<file path="config.mk">
export PLATFORM = asap7
export DESIGN_NAME = tdm_frame_collector
export DESIGN_NICKNAME = d
export VERILOG_FILES = /design/src/rtl/tdm_pkg.sv /design/src/rtl/tdm_settle_gate.sv /design/src/rtl/tdm_frame_collector.sv
export SDC_FILE = /design/constraint.sdc
export NUM_CORES = 1
export LEC_CHECK = 0
export ABC_AREA = 1
export CAP_MARGIN = 20
export CORE_ASPECT_RATIO = 0.75
export CORE_MARGIN = 2
export CORE_UTILIZATION = 65
export CORNER = TC
export CTS_BUF_LIST = BUFx2_ASAP7_75t_R BUFx4_ASAP7_75t_R BUFx8_ASAP7_75t_R
export DETAILED_ROUTE_END_ITERATION = 12
export DONT_BUFFER_PORTS = 1
export PLACE_DENSITY = 0.84
export SETUP_SLACK_MARGIN = 40.0
export SLEW_MARGIN = 20
export SYNTH_ARGS = -nofsm -noshare
export SYNTH_HDL_FRONTEND = slang
export SYNTH_SLANG_ARGS = --single-unit
</file>
<file path="constraint.sdc">
# times in ps, capacitances in fF
create_clock -name clk -period 470 [get_ports clk]
set_clock_uncertainty 5 [all_clocks]
set_input_delay 0 -clock clk [delete_from_list [all_inputs] [get_ports clk]]
set_output_delay 0 -clock clk [all_outputs]
set_load 5 [all_outputs]
</file>
<file path="src/rtl/tdm_pkg.sv">
`default_nettype none
// +----------------------------------------------------------------------+
// | tdm_pkg: shared types and the select-decode helper for the TDM       |
// | frame collector.                                                      |
// | Revision: 1.0                                                         |
// +----------------------------------------------------------------------+
package tdm_pkg;

  localparam int NUM_CH = 4;

  typedef logic [1:0] ch_idx_t;

  typedef enum logic [0:0] {
    SYNC    = 1'b0,
    COLLECT = 1'b1
  } state_t;

  typedef struct packed {
    logic    ok;
    ch_idx_t idx;
  } ch_dec_t;

  // ok is low for an all-zero or multi-hot select vector
  function automatic ch_dec_t onehot_to_idx(input logic [NUM_CH-1:0] sel);
    ch_dec_t r;
    r.ok  = 1'b1;
    r.idx = 2'd0;
    case (sel)
      4'b0001: r.idx = 2'd0;
      4'b0010: r.idx = 2'd1;
      4'b0100: r.idx = 2'd2;
      4'b1000: r.idx = 2'd3;
      default: r.ok  = 1'b0;
    endcase
    return r;
  endfunction

endpackage
`default_nettype wire

</file>
<file path="src/rtl/tdm_settle_gate.sv">
`default_nettype none
// +----------------------------------------------------------------------+
// | tdm_settle_gate: tracks the mux select vector and flags when ADC      |
// | samples have settled long enough after a select change to be used.   |
// | Revision: 1.0                                                         |
// +----------------------------------------------------------------------+
module tdm_settle_gate import tdm_pkg::*; #(
  parameter int SETTLE_CYC = 2
) (
  input  logic              clk,
  input  logic              RST,
  input  logic [NUM_CH-1:0] i_sel,
  output logic              o_elig
);

  localparam logic [3:0] c_SETTLE = 4'(SETTLE_CYC);

  logic [NUM_CH-1:0] r_sel;
  logic [3:0]        r_cnt;
  logic [3:0]        w_cnt_nxt;
  logic              w_chg;

  assign w_chg = (i_sel != r_sel);

  // The count seen by the current cycle already includes this cycle's reload
  // or decrement, so a change cycle is never eligible unless SETTLE_CYC is 0.
  always_comb begin
    w_cnt_nxt = 4'd0;
    if (w_chg)
      w_cnt_nxt = c_SETTLE;
    else if (r_cnt != 4'd0)
      w_cnt_nxt = r_cnt - 4'd1;
  end

  assign o_elig = (w_cnt_nxt == 4'd0);

  always_ff @(posedge clk or posedge RST) begin
    if (RST) begin
      r_sel <= '0;
      r_cnt <= c_SETTLE;
    end else begin
      r_sel <= i_sel;
      r_cnt <= w_cnt_nxt;
    end
  end

endmodule
`default_nettype wire

</file>
<file path="src/rtl/tdm_frame_collector.sv">
`default_nettype none
// +----------------------------------------------------------------------+
// | tdm_frame_collector: gathers settled, channel-tagged ADC samples into |
// | ordered 4-channel frames and offers them on a valid/ready port.       |
// | Revision: 1.0                                                         |
// +----------------------------------------------------------------------+
module tdm_frame_collector import tdm_pkg::*; #(
  parameter int DATA_W     = 12,
  parameter int SETTLE_CYC = 2
) (
  input  logic                  clk,
  input  logic                  RST,
  input  logic                  CH1,
  input  logic                  CH2,
  input  logic                  CH3,
  input  logic                  CH4,
  input  logic                  smp_valid,
  input  logic [DATA_W-1:0]     smp_data,
  output logic                  frm_valid,
  input  logic                  frm_ready,
  output logic [4*DATA_W-1:0]   frm_data,
  output logic                  sel_err,
  output logic                  seq_err,
  output logic                  ovf
);

  logic [NUM_CH-1:0] w_sel;
  ch_dec_t           w_dec;
  logic              w_elig;
  logic              w_take;
  logic              w_bad_sel;

  state_t            r_state;
  state_t            w_state_nxt;
  ch_idx_t           r_exp;
  ch_idx_t           w_exp_nxt;

  logic              w_store;
  logic              w_complete;
  logic              w_seq_fault;
  logic              w_load;

  logic [DATA_W-1:0]   r_slot0;
  logic [DATA_W-1:0]   r_slot1;
  logic [DATA_W-1:0]   r_slot2;
  logic                r_frm_valid;
  logic [4*DATA_W-1:0] r_frm_data;
  logic                r_sel_err;
  logic                r_seq_err;
  logic                r_ovf;

  assign w_sel = {CH4, CH3, CH2, CH1};
  assign w_dec = onehot_to_idx(w_sel);

  tdm_settle_gate #(
    .SETTLE_CYC (SETTLE_CYC)
  ) u_settle (
    .clk    (clk),
    .RST    (RST),
    .i_sel  (w_sel),
    .o_elig (w_elig)
  );

  assign w_take    = smp_valid & w_elig & w_dec.ok;
  assign w_bad_sel = smp_valid & ~w_dec.ok;

  always_ff @(posedge clk or posedge RST) begin
    if (RST) begin
      r_state <= SYNC;
      r_exp   <= 2'd0;
    end else begin
      r_state <= w_state_nxt;
      r_exp   <= w_exp_nxt;
    end
  end

  // A repeat of the channel just stored (idx == exp-1) is silently ignored.
  always_comb begin
    w_state_nxt = r_state;
    w_exp_nxt   = r_exp;
    if (w_bad_sel) begin
      w_state_nxt = SYNC;
      w_exp_nxt   = 2'd0;
    end else if (w_take) begin
      case (r_state)
        SYNC: begin
          if (w_dec.idx == 2'd0) begin
            w_state_nxt = COLLECT;
            w_exp_nxt   = 2'd1;
          end
        end
        COLLECT: begin
          if (w_dec.idx == r_exp) begin
            if (w_dec.idx == 2'd3) begin
              w_state_nxt = SYNC;
              w_exp_nxt   = 2'd0;
            end else begin
              w_exp_nxt = r_exp + 2'd1;
            end
          end else if (w_dec.idx != r_exp - 2'd1) begin
            if (w_dec.idx == 2'd0) begin
              w_exp_nxt = 2'd1;
            end else begin
              w_state_nxt = SYNC;
              w_exp_nxt   = 2'd0;
            end
          end
        end
        default: begin
          w_state_nxt = SYNC;
          w_exp_nxt   = 2'd0;
        end
      endcase
    end
  end

  always_comb begin
    w_store     = 1'b0;
    w_complete  = 1'b0;
    w_seq_fault = 1'b0;
    if (w_take) begin
      if (r_state == SYNC) begin
        w_store = (w_dec.idx == 2'd0);
      end else if (w_dec.idx == r_exp) begin
        w_store    = 1'b1;
        w_complete = (w_dec.idx == 2'd3);
      end else if (w_dec.idx != r_exp - 2'd1) begin
        w_seq_fault = 1'b1;
        w_store     = (w_dec.idx == 2'd0);
      end
    end
  end

  assign w_load = w_complete & (~r_frm_valid | frm_ready);

  always_ff @(posedge clk or posedge RST) begin
    if (RST) begin
      r_slot0 <= '0;
      r_slot1 <= '0;
      r_slot2 <= '0;
    end else if (w_store) begin
      case (w_dec.idx)
        2'd0:    r_slot0 <= smp_data;
        2'd1:    r_slot1 <= smp_data;
        2'd2:    r_slot2 <= smp_data;
        default: ;
      endcase
    end
  end

  always_ff @(posedge clk or posedge RST) begin
    if (RST) begin
      r_frm_valid <= 1'b0;
      r_frm_data  <= '0;
      r_sel_err   <= 1'b0;
      r_seq_err   <= 1'b0;
      r_ovf       <= 1'b0;
    end else begin
      if (w_load) begin
        r_frm_valid <= 1'b1;
        r_frm_data  <= {smp_data, r_slot2, r_slot1, r_slot0};
      end else if (r_frm_valid & frm_ready) begin
        r_frm_valid <= 1'b0;
      end
      if (w_complete & ~w_load) r_ovf <= 1'b1;
      if (w_bad_sel)            r_sel_err <= 1'b1;
      if (w_seq_fault)          r_seq_err <= 1'b1;
    end
  end

  assign frm_valid = r_frm_valid;
  assign frm_data  = r_frm_data;
  assign sel_err   = r_sel_err;
  assign seq_err   = r_seq_err;
  assign ovf       = r_ovf;

endmodule
`default_nettype wire

</file>
# Word-level counts from Yosys, hierarchy flattened
# Cells that the tools add are included.
classes:
  add_sub_neg: 3
  eq_ne: 12
  n_mux: 32
  n_bitwise: 11
  reduce_logical: 10
op_table:
  columns: ["cell", "count"]
  rows:
  - ["$mux 1", 21]
  - ["$mux 2", 6]
  - ["$mux 4", 2]
  - ["$and 1x1->1", 6]
  - ["$pmux 2 s3", 1]
  - ["$reduce_and 2->1", 3]
  - ["$eq 2x2->1 const B", 2]
  - ["$eq 4x1->1 const B", 1]
  - ["$eq 4x2->1 const B", 1]
  - ["$eq 4x3->1 const B", 1]
  - ["$eq 4x4->1 const B", 1]
  - ["$logic_not 4->1", 1]
  - ["$ne 4x2->1 const B", 1]
  - ["$ne 4x4->1", 1]
  - ["$not 1->1", 4]
  - ["$pmux 2 s2", 1]
  - ["$reduce_bool 2->1", 2]
  - ["$reduce_bool 4->1", 1]
  - ["$reduce_or 4->1", 1]
  - ["$sub 4x1->4 const B", 1]
  - ["$ne 3x3->1 const B", 1]
  - ["$reduce_and 3->1", 1]
  - ["$add 2x1->2 const B", 1]
  - ["$eq 2x1->1 const B", 1]
  - ["6 further kinds", 6]
totals:
  ff_bits: 99
  in_bits: 20
  word_cells: 80

# Logic depth before layout (Yosys ltp)
# Gate-level depths: netlist (run 1).
depth:
  ltp_word: 10
  depth_mapped: 13

# By module
# From an unflattened synthesis (run 1), not the netlist that was laid out.
hier_totals:
  cells_unflattened: 544
  hier_area_um2: 80.525
by_module_without_submodules:
  columns: ["mod", "instances", "cells_each", "area_per_inst_um2"]
  rows:
  - ["tdm_frame_collector", 1, 502, 73.527]
  - ["tdm_settle_gate", 1, 42, 6.998]

# Worst setup path after synthesis (run 1)
# Ideal clock, no wire load.
synth_path:
  path_type: "reg2reg"
  start: "reg u_settle.r_cnt[0]"
  end: "reg r_frm_data[20] (netlist: frm_data[20])"
  setup_time_ps: 23.7
  arrival_time_ps: 316.5
  required_time_ps: 441.3
  slack_ps: 124.9
  path_stages_with_launch: 12
  path_buffers: 2
  cell_sequence: "DFFASRHQNx1 > NAND2x1 > NOR2x1 > NOR2x1 > INVx1 > NAND3x1 > NOR2x2 > NAND3x1 > BUFx6f > BUFx4f > OAI21x1 > NAND2x1"
synth_between:
  elab_chain_cells: 8
  elab_cells_between_ends: 9
  cone_classes: "1 x add/sub; 3 x mux; 3 x bitwise; 2 x reduce/logical"
synth_lines:
  columns: ["element", "line", "source"]
  rows:
  - ["start: declaration", "tdm_settle_gate.sv:19", "logic [3:0] r_cnt;"]
  - ["start signal: assignment", "tdm_settle_gate.sv:40", "r_cnt <= c_SETTLE;"]
  - ["start signal: assignment", "tdm_settle_gate.sv:43", "r_cnt <= w_cnt_nxt;"]
  - ["$sub 4x1->4 / $reduce_bool 4->1 (equally long branches)", "tdm_settle_gate.sv:32, tdm_settle_gate.sv:31", null]
  - ["$mux 4 *", "tdm_settle_gate.sv:31", "else if (r_cnt != 4'd0)"]
  - ["$mux 4 *", "tdm_settle_gate.sv:29", "if (w_chg)"]
  - ["$logic_not 4->1 *", "tdm_settle_gate.sv:35", "assign o_elig = (w_cnt_nxt == 4'd0);"]
  - ["$and 1x1->1 * (2 in series)", "tdm_frame_collector.sv:64", "assign w_take = smp_valid & w_elig & w_dec.ok;"]
  - ["$mux 1 *", "tdm_frame_collector.sv:121", "if (w_take) begin"]
  - ["$and 1x1->1 *", "tdm_frame_collector.sv:134", "assign w_load = w_complete & (~r_frm_valid | frm_ready);"]
  - ["end signal: assignment", "tdm_frame_collector.sv:161", "r_frm_data <= {smp_data, r_slot2, r_slot1, r_slot0};"]
  - ["end: declaration", "tdm_frame_collector.sv:47", "logic [4*DATA_W-1:0] r_frm_data;"]
# Mark *: on every way between the ends. The rest lies on a longest branch, timed or not.
# A chain may end at the register's enable or synchronous reset.

# Worst setup path after layout (run 1)
layout_path:
  start: "reg u_settle.r_cnt[0]"
  end: "reg r_slot0[10]"
layout_between:
  elab_chain_cells: 8
  elab_cells_between_ends: 9
  cone_classes: "1 x add/sub; 3 x mux; 2 x bitwise; 3 x reduce/logical"
layout_lines:
  columns: ["element", "line", "source"]
  rows:
  - ["$sub 4x1->4 / $reduce_bool 4->1 (equally long branches)", "tdm_settle_gate.sv:32, tdm_settle_gate.sv:31", null]
  - ["$mux 4 *", "tdm_settle_gate.sv:31", null]
  - ["$mux 4 *", "tdm_settle_gate.sv:29", null]
  - ["$logic_not 4->1 *", "tdm_settle_gate.sv:35", null]
  - ["$and 1x1->1 * (2 in series)", "tdm_frame_collector.sv:64", null]
  - ["$mux 1 *", "tdm_frame_collector.sv:121", null]
  - ["$reduce_and 2->1 (no line) *", null, null]
  - ["end signal: assignment", "tdm_frame_collector.sv:143", "2'd0: r_slot0 <= smp_data;"]
  - ["end: declaration", "tdm_frame_collector.sv:43", "logic [DATA_W-1:0] r_slot0;"]
# Marks and branches as above.

==> summary.txt, run 1 <==
synthesis-to-finish area growth -> 14.25%
Std-Cell Rows -> 37
worst hold slack -> 3.054 ps
cell types with the largest area share after synthesis -> DFFASRHQNx1_ASAP7_75t_R, NAND3x1_ASAP7_75t_R, OAI21x1_ASAP7_75t_R
first-pass GRT wire length -> 2843 um
register area -> 37.53 sq um
CP Capture Type -> register
Routability Congestion -> 0.5827
post-synthesis adder-cell area fraction -> 0%
Worst Hold Class -> in -> reg
initial core utilization -> 66.82%
drt wl/cell -> 2.031 um
Slew @ Worst Pin -> 243.1 ps
count of filler cells inserted in the layout -> 614
Chip Width -> 17.60 um
final global-route overflow total -> 0
final cycle utilization of the critical path -> 85.33%
via count -> 5738
H-Tree Level Count -> 3
total length of routed wires -> 1759 um
number of DRC violations after detailed-routing iteration 0 -> 203
post-layout net count -> 808
worst path cell trace -> NAND2x1, NOR2x1, AOI21x1, INVx1, NAND3x1, NOR2x2, OAI21x1, BUFx6f, OAI21x1, NAND2x1, BUFx2
post-synth cell types -> 26
number of buffer cells added on primary ports -> 0
Chip Height -> 14.20 um
Max-Slew Margin vs Limit -> 24.03%
count of antenna diodes in the layout -> 0
critical path class -> reg -> reg
count of final setup violators -> 0
shortest period the worst path allows -> 401.1 ps
Hold Crit Start -> smp_data[5]
Mapped Cells -> 608
Max Root-Sink Buffers -> 2
largest net degree at the start of global routing -> 50
die area -> 249.8 sq um
clock latency of the later-clocked register in the worst-skew pair -> 67 ps
Worst Hold Depth -> 5
RSZ-0062 raised after global routing -> no
final antenna-violating net count -> 0
sinks on the clock net -> 99
IR drop worst, VDD -> 1.796 mV
Worst setup SP type -> register
Critical Path Fanout Max -> 24
Worst setup startpoint -> u_settle.r_cnt[0]$_DFF_PP0_
Core Box Area -> 134.9 sq um
number of synthesis warnings -> 1
data arrival time of the critical path -> 446 ps
number of buffers inserted during clock tree synthesis -> 9
utilization after layout -> 76.35%
WP data required -> 515 ps
final setup TNS -> 0 ps
total power density per cell area -> 3308 mW/mm^2
final routed DRC violation total -> 0
top cell type's share of synthesized area -> 41.64%
area of the mapped netlist -> 90.12 sq um
leading area contributor after synthesis -> DFFASRHQNx1_ASAP7_75t_R
placed wire-length estimate after detailed placement -> 1178 um
iteration count of the initial detailed-routing pass -> 4
total routing resource utilization after global routing -> 8.908%
post-synthesis share of cell area spent on xor and xnor gates -> 2.847%
count of cells along the worst register-to-register path -> 11
worst stage delay on the critical path -> 79 ps
CTS tree -> done
run status -> finished clean
simple-gate share of the synthesized area -> 31.47%
Leakage -> 0.07075 uW
clock root buffer master -> BUFx4_ASAP7_75t_R
clock-pin slew of the registers on the worst-case setup and hold paths -> 28 ps
post-synthesis sequential area ratio -> 41.64%
number of max-slew violations in the final report -> 0
synthesized-area fraction occupied by ao, oa, aoi and oai cells -> 13.75%
Vias per Instance -> 6.626
number of flip-flops and latches in the synthesized netlist -> 99
number of top-level pins -> 72
fraction of final layout cells sized beyond drive strength 1 -> 24.49%
critical path's slowest cell -> DFFASRHQNx1_ASAP7_75t_R
mean cell area of the mapped netlist -> 0.1482 sq um
fmax -> 2493 MHz
vias in the first global route -> 5488
max-capacitance violation count -> 0
footprint of the multi-input gates -> 43.32 sq um
number of endpoints with negative hold slack in the final report -> 0
combinational family with the most area after synthesis -> simple AND/OR/NAND/NOR gates
worst flop-to-flop path startpoint -> u_settle.r_cnt[0]$_DFF_PP0_
[worst max-delay path: cells and delay by family, from the launching register on]
kind,cells,cell delay (ps)
and+or+nand+nor,5,117
buffers and inverters,3,89
AOI/OAI and AO/OA,3,81
DFF,1,79
[worst paths after layout]
path                       slack [ps]                           to
max                                69      r_slot0[10]$_DFFE_PP0P_
min                                 3       r_slot2[5]$_DFFE_PP0P_
max reg2reg                        69      r_slot0[10]$_DFFE_PP0P_
min reg2reg                        63       r_slot0[9]$_DFFE_PP0P_
max in group asynchronous         358      frm_data[1]$_DFFE_PP0P_
min in group asynchronous           9  u_settle.r_cnt[1]$_DFF_PP1_
[per-stage QoR]
| step | setup WS [ps] | instance area, sq um | cells | total power, uW |
|---|---|---|---|---|
| after global routing | 57.52 | 103.0 | 866 | 352.0 |
| after floorplan | 87.45 | 94.41 | 706 | 199.0 |
| final | 68.93 | 103.0 | 866 | 340.6 |
| after detailed placement | 86.64 | 93.53 | 743 | 198.1 |
| after global placement | 99.53 | 93.53 | 743 | 196.9 |
| after CTS | 76.10 | 102.7 | 863 | 339.5 |
[registers in the layout (all words and copies together), names as in the netlist, 2 cells and up]
name and flops:
r_exp 2, u_settle.r_sel 4, u_settle.r_cnt 4, frm_data 48
r_slot1 12, r_slot2 12, r_slot0 12
[what timing repair did]
| action | 4_1_cts | 5_1_grt |
|---|---|---|
| endpoints found under the hold margin | 129 | 3 |
| setup buffers | 0 | 0 |
| hold buffers | 105 | 3 |
| setup endpoints to repair | 0 | 0 |
[placed cells by master (no fill, tap or decap), types with 6 or more instances in the layout]
cell                     instances
NAND2x1_ASAP7_75t_R             72
OAI21x1_ASAP7_75t_R             88
BUFx3_ASAP7_75t_R                7
INVx2_ASAP7_75t_R                6
TIEHIx1_ASAP7_75t_R             99
AOI21x1_ASAP7_75t_R             15
DFFASRHQNx1_ASAP7_75t_R         99
BUFx4_ASAP7_75t_R                9
INVx1_ASAP7_75t_R              106
BUFx2_ASAP7_75t_R              110
NOR2x1_ASAP7_75t_R              20
XOR2x2_ASAP7_75t_R              10
XNOR2x2_ASAP7_75t_R              6
NAND3x1_ASAP7_75t_R             89
NAND2x2_ASAP7_75t_R             32
[cell usage after synthesis]
cell type,instances
TIEHIx1_ASAP7_75t_R,1
DFFASRHQNx1_ASAP7_75t_R,99
NAND3x1_ASAP7_75t_R,89
OA21x2_ASAP7_75t_R,1
OR3x1_ASAP7_75t_R,1
XOR2x2_ASAP7_75t_R,10
AND3x1_ASAP7_75t_R,3
NOR3x1_ASAP7_75t_R,3
AND4x1_ASAP7_75t_R,1
INVx3_ASAP7_75t_R,1
INVx1_ASAP7_75t_R,108
BUFx5_ASAP7_75t_R,1
BUFx6f_ASAP7_75t_R,8
AO21x2_ASAP7_75t_R,1
NOR2x2_ASAP7_75t_R,3
BUFx3_ASAP7_75t_R,3
AOI21x1_ASAP7_75t_R,15
BUFx4f_ASAP7_75t_R,1
INVx2_ASAP7_75t_R,5
BUFx2_ASAP7_75t_R,34
AO21x1_ASAP7_75t_R,2
NAND2x2_ASAP7_75t_R,32
NOR2x1_ASAP7_75t_R,20
OAI21x1_ASAP7_75t_R,88
NAND2x1_ASAP7_75t_R,72
XNOR2x2_ASAP7_75t_R,6
[power by group]
group / internal, uW / total, uW / switching [uW]
Sequential: 142 / 145 / 2.39
Combinational: 22.9 / 66.2 / 43.2
Clock: 49.6 / 129 / 79.9
Total: 215 / 341 / 126
[metal layers]
metal	part of all wire [%]	GRT usage [%]	wire, um
M2	32	18.61	556
M3	50	18.60	881
M4	15	3.872	257
M5	3.6	2.415	64
M6	0	0	0
M7	0	0	0
[area by class of cell]
| type | instances | share of cell area (%) |
|---|---|---|
| clock buffers | 13 | 1.274 |
| well taps | 74 | 2.096 |
| repair buffers | 118 | 8.765 |
| flip-flops and latches | 99 | 36.45 |
| inverters | 114 | 4.999 |
| multi-input cells | 347 | 42.07 |
| tie cells | 99 | 4.206 |
| clock inverters | 2 | 0.1416 |
[cell families (layout without fill, tap and decap cells)]
logic type                Yosys count  count (layout)
and+or+nand+nor                   224             224
buffers and inverters             161             247
AOI/OAI and AO/OA                 107             107
DFF                                99              99
xor gates and xnor gates           16              16
other                               1              99
Power figures use the tool's default switching activity.
==> run 2, diff against run 1 <==
PLACE_DENSITY = not set   (was 0.84)
PLACE_DENSITY_LB_ADDON = 0.05   (was not set)
==> run 2 against run 1 <==
Against the previous run: final cell count up 0.69%; critical path depth unchanged; sequential power about the same; clock power up 8%; global-route usage down 0.24 points; highest routed layer unchanged.
==> summary.txt, run 2 (same netlist as run 1, synthesis figures left out) <==
Chip Height -> 14.20 um (unchanged)
worst flop-to-flop path startpoint -> u_settle.r_cnt[0]$_DFF_PP0_ (unchanged)
Max-Slew Margin vs Limit -> 26.16% (was 24.03%)
count of cells along the worst register-to-register path -> 11 (unchanged)
sinks on the clock net -> 99 (unchanged)
clock latency of the later-clocked register in the worst-skew pair -> 67 ps (about the same)
number of buffers inserted during clock tree synthesis -> 9 (unchanged)
final antenna-violating net count -> 0 (unchanged)
setup slack on the worst flop-to-flop path -> 61 ps (was 69 ps)
clock root buffer master -> BUFx4_ASAP7_75t_R (unchanged)
run status -> finished clean (unchanged)
final routed DRC violation total -> 0 (unchanged)
Largest register FFs -> 48 (unchanged)
RSZ-0062 raised after global routing -> no (unchanged)
number of max-slew violations in the final report -> 0 (unchanged)
number of DRC violations after detailed-routing iteration 0 -> 79 (was 203)
Chip Width -> 17.60 um (unchanged)
Vias per Instance -> 6.597 (was 6.626)
FF-to-FF End -> frm_data[43]$_DFFE_PP0P_ (was r_slot0[10]$_DFFE_PP0P_)
Worst Hold Depth -> 5 (unchanged)
number of buffer cells added on primary ports -> 0 (unchanged)
terminating pin of the worst hold path -> r_slot0[4]$_DFFE_PP0P_ (was r_slot2[5]$_DFFE_PP0P_)
count of filler cells inserted in the layout -> 632 (was 614)
vias in the first global route -> 5285 (was 5488)
first-pass GRT wire length -> 2775 um (was 2843 um)
IR drop worst, VDD -> 1.645 mV (was 1.796 mV)
final global-route overflow total -> 0 (unchanged)
count of final setup violators -> 0 (unchanged)
Core Box Area -> 134.9 sq um (unchanged)
initial core utilization -> 66.82% (unchanged)
Worst setup SP type -> register (unchanged)
worst hold slack -> 4.367 ps (was 3.054 ps)
clock-pin slew of the registers on the worst-case setup and hold paths -> 30 ps (was 28 ps)
total length of routed wires -> 1714 um (was 1759 um)
CP Capture Type -> register (unchanged)
Leakage -> 0.07183 uW (was 0.07075 uW)
Slew @ Worst Pin -> 236.3 ps (was 243.1 ps)
critical path class -> reg -> reg (unchanged)
final setup TNS -> 0 ps (unchanged)
most common cell after layout, fill and taps aside -> BUFx2_ASAP7_75t_R (unchanged)
total power density per cell area -> 3378 mW/mm^2 (was 3308 mW/mm^2)
largest net degree at the start of global routing -> 78 (was 50)
via count -> 5753 (was 5738)
fmax -> 2443 MHz (was 2493 MHz)
post-layout net count -> 813 (was 808)
data arrival time of the critical path -> 455 ps (was 446 ps)
drt wl/cell -> 1.966 um (was 2.031 um)
max-capacitance violation count -> 0 (unchanged)
number of endpoints with negative hold slack in the final report -> 0 (unchanged)
Worst Hold Class -> in -> reg (unchanged)
H-Tree Level Count -> 3 (unchanged)
synthesis-to-finish area growth -> 14.93% (was 14.25%)
total routing resource utilization after global routing -> 8.671% (was 8.908%)
CTS tree -> done (unchanged)
Routability Congestion -> 0.5643 (was 0.5827)
WP data required -> 516 ps (was 515 ps)
die area -> 249.8 sq um (unchanged)
fraction of final layout cells sized beyond drive strength 1 -> 25.06% (was 24.49%)
number of top-level pins -> 72 (unchanged)
most frequent cells in the layout -> BUFx2_ASAP7_75t_R, INVx1_ASAP7_75t_R, DFFASRHQNx1_ASAP7_75t_R, TIEHIx1_ASAP7_75t_R, NAND3x1_ASAP7_75t_R (unchanged)
placed wire-length estimate after detailed placement -> 1152 um (was 1178 um)
Critical Path Fanout Max -> 28 (was 24)
iteration count of the initial detailed-routing pass -> 3 (was 4)
count of antenna diodes in the layout -> 0 (unchanged)
shortest period the worst path allows -> 409.4 ps (was 401.1 ps)
final cycle utilization of the critical path -> 87.11% (was 85.33%)
Max Root-Sink Buffers -> 2 (unchanged)
Hold Crit Start -> smp_data[4] (was smp_data[5])
Std-Cell Rows -> 37 (unchanged)
## run 2: per-layer routing
metal  GRT usage [%]  routed length, um  vias to the layer above
M1                 -                  -                     2141
M2             19.02                565                     3163
M3             17.41                843                      401
M4             4.236                259                       48
M5             1.786                 45                        0
M6                 0                  0                        0
M7                 0                  0                        -
## run 2: final cells by class
cell class	count	area, sq um	area share (%)
clock buffers	11	1.268	1.225
clock inverters	5	0.4374	0.4223
inverters	114	5.147	4.969
multi-input cells	347	43.32	41.82
flip-flops and latches	99	37.53	36.23
well taps	74	2.158	2.083
tie cells	99	4.330	4.181
repair buffers	123	9.390	9.065
## run 2: critical path, stage by stage, from the launching register on
cell	delay [ps]
DFFASRHQNx1_ASAP7_75t_R	81
NAND2x1_ASAP7_75t_R	30
NOR2x1_ASAP7_75t_R	25
NOR2x1_ASAP7_75t_R	21
INVx1_ASAP7_75t_R	19
NAND3x1_ASAP7_75t_R	26
NOR2x2_ASAP7_75t_R	25
NAND3x1_ASAP7_75t_R	21
BUFx3_ASAP7_75t_R	55
OAI21x1_ASAP7_75t_R	22
NAND2x1_ASAP7_75t_R	19
BUFx2_ASAP7_75t_R	20
## run 2: through the flow
step | instances | utilization, % | worst slack (ps) | total power [uW] | instance area, sq um
3_5_place_dp | 743 | 69.35 | 89.76 | 197.6 | 93.53
6_report | 872 | 76.80 | 60.61 | 349.9 | 103.6
5_1_grt | 872 | 76.80 | 49.91 | 362.8 | 103.6
4_1_cts | 872 | 76.80 | 73.51 | 350.1 | 103.6
3_3_place_gp | 743 | 69.35 | 100.7 | 196.7 | 93.53
2_1_floorplan | 706 | - | 87.45 | 199.0 | 94.41
## run 2: worst max-delay path by stage
stage	startpoint	end	slack, ps	depth (start not counted)
after CTS	u_settle.r_cnt[0]$_DFF_PP0_	frm_data[39]$_DFFE_PP0P_	74	11
after floorplan	RST	u_settle.r_cnt[1]$_DFF_PP1_	87	1
final	u_settle.r_cnt[0]$_DFF_PP0_	frm_data[43]$_DFFE_PP0P_	61	11
after global routing	u_settle.r_cnt[0]$_DFF_PP0_	frm_data[43]$_DFFE_PP0P_	50	11
after global placement	u_settle.r_cnt[0]$_DFF_PP0_	frm_data[24]$_DFFE_PP0P_	101	10
after detailed placement	u_settle.r_cnt[0]$_DFF_PP0_	frm_data[30]$_DFFE_PP0P_	90	10
## run 2: repair_timing
item	CTS	global route
hold buffers	113	0
hold endpoints to repair	139	0
setup buffers	0	0
## run 2: power by group
| group | internal [uW] | switching [uW] |
|---|---|---|
| logic | 22.7 | 43.5 |
| clock network | 54.1 | 84.7 |
| registers | 142 | 2.36 |
| total | 219 | 131 |
==> run 3, diff against run 2 <==
SYNTH_HIERARCHICAL = 1   (was not set)
SYNTH_MINIMUM_KEEP_SIZE = 0   (was not set)
==> run 3 against run 2 <==
Against the previous run: clock-buffer cell count did not move; register-to-register slack got worse by 9.7 ps; core utilization rose by 2.8 points; worst hold slack improved by 3.2 ps; sequential power barely moved; first-iteration DRC count rose by 44%; flip-flop and latch count did not move; final cell count fell by 4.7%; largest power group unchanged.
==> summary.txt, run 3 <==
CP Capture Type -> register (unchanged)
total power density per cell area -> 3546 mW/mm^2 (was 3378 mW/mm^2)
final global-route overflow total -> 0 (unchanged)
count of antenna diodes in the layout -> 0 (unchanged)
final cycle utilization of the critical path -> 89.17% (was 87.11%)
run status -> finished clean (unchanged)
fmax -> 2386 MHz (was 2443 MHz)
P_int -> 215.2 uW (was 219.3 uW)
critical path's slowest cell -> DFFASRHQNx1_ASAP7_75t_R (unchanged)
Leakage -> 0.06950 uW (was 0.07183 uW)
Std-Cell Rows -> 35 (was 37)
largest net degree at the start of global routing -> 71 (was 78)
final setup margin -> 50.91 ps (was 60.61 ps)
worst stage delay on the critical path -> 77 ps (was 81 ps)
number of endpoints with negative hold slack in the final report -> 0 (unchanged)
Worst setup SP type -> register (unchanged)
Worst Hold Depth -> 6 (was 5)
most common cell after layout, fill and taps aside -> BUFx2_ASAP7_75t_R (unchanged)
most frequent cells in the layout -> BUFx2_ASAP7_75t_R, INVx1_ASAP7_75t_R, DFFASRHQNx1_ASAP7_75t_R, TIEHIx1_ASAP7_75t_R, OAI21x1_ASAP7_75t_R (was BUFx2_ASAP7_75t_R, INVx1_ASAP7_75t_R, DFFASRHQNx1_ASAP7_75t_R, TIEHIx1_ASAP7_75t_R, NAND3x1_ASAP7_75t_R)
count of cells along the worst register-to-register path -> 12 (was 11)
first-pass GRT wire length -> 2553 um (was 2775 um)
count of final setup violators -> 0 (unchanged)
post-placement setup slack -> 71.87 ps (was 89.76 ps)
number of synthesis warnings -> 33 (was 1)
placed wire-length estimate after detailed placement -> 1034 um (was 1152 um)
vias in the first global route -> 4911 (was 5285)
cell repeated most along the worst path -> NAND2x1_ASAP7_75t_R
final antenna-violating net count -> 0 (unchanged)
top cell type's share of synthesized area -> 46.61% (was 41.64%)
count of buffer and inverter cells on the critical path -> 2 (was 3)
die area -> 229.8 sq um (was 249.8 sq um)
RSZ-0062 raised after global routing -> no (unchanged)
wire length on M2 -> 529 um (was 565 um)
final routed DRC violation total -> 0 (unchanged)
Worst Hold Class -> in -> reg (unchanged)
Chip Width -> 16.85 um (was 17.60 um)
clock network power share -> 39.7% (about the same)
post-layout instance count excluding filler cells -> 831 (was 872)
data arrival time of the critical path -> 477 ps (was 455 ps)
Vias per Instance -> 6.319 (was 6.597)
terminating pin of the worst hold path -> frm_valid$_DFFE_PP0P_ (was r_slot0[4]$_DFFE_PP0P_)
most used standard cell by instance count after synthesis -> INVx1_ASAP7_75t_R (unchanged)
Routability Congestion -> 0.5714 (was 0.5643)
total routing resource utilization after global routing -> 8.735% (was 8.671%)
Core Box Area -> 120.9 sq um (was 134.9 sq um)
initial core utilization -> 66.58% (was 66.82%)
CP delay by family, top -> simple AND/OR/NAND/NOR gates (unchanged)
post-layout net count -> 777 (was 813)
Slew @ Worst Pin -> 221.1 ps (was 236.3 ps)
Mapped Cells -> 544 (was 608)
iteration count of the initial detailed-routing pass -> 4 (was 3)
cell types with the largest area share after synthesis -> DFFASRHQNx1_ASAP7_75t_R, OAI21x1_ASAP7_75t_R, NAND3x1_ASAP7_75t_R (was DFFASRHQNx1_ASAP7_75t_R, NAND3x1_ASAP7_75t_R, OAI21x1_ASAP7_75t_R)
Post-CTS Setup Bufs -> 0 (unchanged)
sinks on the clock net -> 99 (unchanged)
number of DRC violations after detailed-routing iteration 0 -> 114 (was 79)
max-capacitance violation count -> 0 (unchanged)
most numerous cell types in the synthesized netlist -> INVx1_ASAP7_75t_R, DFFASRHQNx1_ASAP7_75t_R, OAI21x1_ASAP7_75t_R, NAND2x1_ASAP7_75t_R, NAND3x1_ASAP7_75t_R (was INVx1_ASAP7_75t_R, DFFASRHQNx1_ASAP7_75t_R, NAND3x1_ASAP7_75t_R, OAI21x1_ASAP7_75t_R, NAND2x1_ASAP7_75t_R)
Net Sw Power -> 126.0 uW (was 130.6 uW)
FF-to-FF End -> frm_data[45]$_DFFE_PP0P_ (was frm_data[43]$_DFFE_PP0P_)
Max-Slew Margin vs Limit -> 30.92% (was 26.16%)
setup slack on the worst flop-to-flop path -> 51 ps (was 61 ps)
clock latency of the later-clocked register in the worst-skew pair -> 67 ps (about the same)
share of synthesized flip-flops with an asynchronous set or reset -> 100.0% (unchanged)
Max Root-Sink Buffers -> 2 (unchanged)
number of flip-flops and latches in the synthesized netlist -> 99 (unchanged)
total length of routed wires -> 1603 um (was 1714 um)
leading area contributor after synthesis -> DFFASRHQNx1_ASAP7_75t_R (unchanged)
number of buffer cells added on primary ports -> 0 (unchanged)
finished layout cell area -> 96.23 sq um (was 103.6 sq um)
post-synthesis sequential area ratio -> 46.61% (was 41.64%)
shortest period the worst path allows -> 419.1 ps (was 409.4 ps)
power share of the sequential group -> 42.2% (was 41.4%)
number of cells in the design after placement -> 694 (was 743)
Hold Crit Start -> frm_ready (was smp_data[4])
Critical Path Fanout Max -> 53 (was 28)
worst path cell trace -> XOR2x2, NAND2x1, NOR2x1, NAND3x1, NOR2x2, AND2x2, NAND2x1, OR4x2, BUFx10, NAND2x1, OAI21x1, BUFx2 (was NAND2x1, NOR2x1, NOR2x1, INVx1, NAND3x1, NOR2x2, NAND3x1, BUFx3, OAI21x1, NAND2x1, BUFx2)
H-Tree Level Count -> 3 (unchanged)
post-synth cell types -> 28 (was 26)
Chip Height -> 13.64 um (was 14.20 um)
IR drop worst, VDD -> 1.486 mV (was 1.645 mV)
mean cell area of the mapped netlist -> 0.1480 sq um (was 0.1482 sq um)
number of buffers inserted during clock tree synthesis -> 9 (unchanged)
worst flop-to-flop path startpoint -> u_settle/r_sel[2]$_DFF_PP0_ (was u_settle.r_cnt[0]$_DFF_PP0_)
via count -> 5251 (was 5753)
detailed-routed wire length on M4 -> 198 um (was 259 um)
share of total power in combinational logic -> 18.1% (was 18.9%)
leading register cell type out of synthesis -> DFFASRHQNx1_ASAP7_75t_R (unchanged)
synthesis-to-finish area growth -> 19.50% (was 14.93%)
number of top-level pins -> 72 (unchanged)
area of the mapped netlist -> 80.53 sq um (was 90.12 sq um)
Area after DPL -> 85.75 sq um (was 93.53 sq um)
WP data required -> 527 ps (was 516 ps)
clock-pin slew of the registers on the worst-case setup and hold paths -> 30 ps (about the same)
clock root buffer master -> BUFx4_ASAP7_75t_R (unchanged)
M3 routed WL -> 816 um (was 843 um)
final setup TNS -> 0 ps (unchanged)
proportion of total power due to net switching -> 36.92% (was 37.32%)
Largest register FFs -> 48 (unchanged)
CTS tree -> done (unchanged)
fraction of final layout cells sized beyond drive strength 1 -> 27.07% (was 25.06%)
utilization after layout -> 79.57% (was 76.80%)
drt wl/cell -> 1.929 um (was 1.966 um)
number of max-slew violations in the final report -> 0 (unchanged)
critical path class -> reg -> reg (unchanged)
==> run 3: worst max path at each step <==
stage                                      startpoint                        to  slack [ps]  cells past startpoint
after CTS                 u_settle/r_sel[3]$_DFF_PP0_  frm_data[38]$_DFFE_PP0P_          60                     13
after global routing      u_settle/r_sel[2]$_DFF_PP0_  frm_data[37]$_DFFE_PP0P_          41                     12
after global placement    u_settle/r_cnt[0]$_DFF_PP0_  frm_data[28]$_DFFE_PP0P_          82                     11
final                     u_settle/r_sel[2]$_DFF_PP0_  frm_data[45]$_DFFE_PP0P_          51                     12
after detailed placement  u_settle/r_cnt[0]$_DFF_PP0_  frm_data[24]$_DFFE_PP0P_          72                     11
after floorplan           u_settle/r_cnt[0]$_DFF_PP0_   frm_data[0]$_DFFE_PP0P_         106                     12
==> run 3: worst register-to-register path: cells and delay by family, from the launching register on <==
kind            cells  stage delay (ps)
simple gates        8              207
flops               1               76
buf+inv             2               68
xor+xnor            1               42
compound gates      1               17
==> run 3: kinds of logic (layout without fill, tap and decap cells) <==
family                 count (synthesis)  count (layout)  share of synthesized area [%]
flip-flops                            99              99                          46.61
AND/OR/NAND/NOR                      181             181                          26.45
other                                  2              99                         0.1086
AO/OA/AOI/OAI                        106             106                          15.14
buffers and inverters                144             264                          9.270
XOR/XNOR                              12              12                          2.426
==> run 3: stage by stage <==
step / hold slack [ps] / total power, uW
6_report: 7.588 / 341.3
5_1_grt: 6.774 / 350.8
4_1_cts: 4.105 / 339.0
3_5_place_dp: -14.70 / 190.5
3_3_place_gp: -14.63 / 189.9
2_1_floorplan: -15.38 / 187.4
==> run 3: what timing repair did <==
action	in CTS	in global routing
endpoints found under the hold margin	141	0
setup endpoints to repair	0	8
hold buffers	122	0
gates resized for setup	0	1
==> run 3: final cells by class <==
| type | instances | area [sq um] |
|---|---|---|
| flip-flops and latches | 99 | 37.53 |
| multi-input cells | 299 | 35.46 |
| fillers | 567 | 24.71 |
| repair buffers | 131 | 10.09 |
| inverters | 118 | 5.205 |
| tie cells | 99 | 4.330 |
| well taps | 70 | 2.041 |
| clock buffers | 11 | 1.268 |
| clock inverters | 4 | 0.3062 |
==> run 3: per-layer routing <==
metal	track usage (%)	share of wire (%)
M3	18.64	51
M5	1.974	3.2
M7	0	0
M6	0	0.31
M2	18.99	33
M4	2.800	12
==> run 3: power groups by stage <==
stage	sequential, uW	clock [uW]	combinational [uW]
CTS	144	135	60.4
detailed placement	149	0	41.7
global route	144	142	64.9
global placement	149	0	41.2
floorplan	147	0	40.1
finish	144	135	61.8
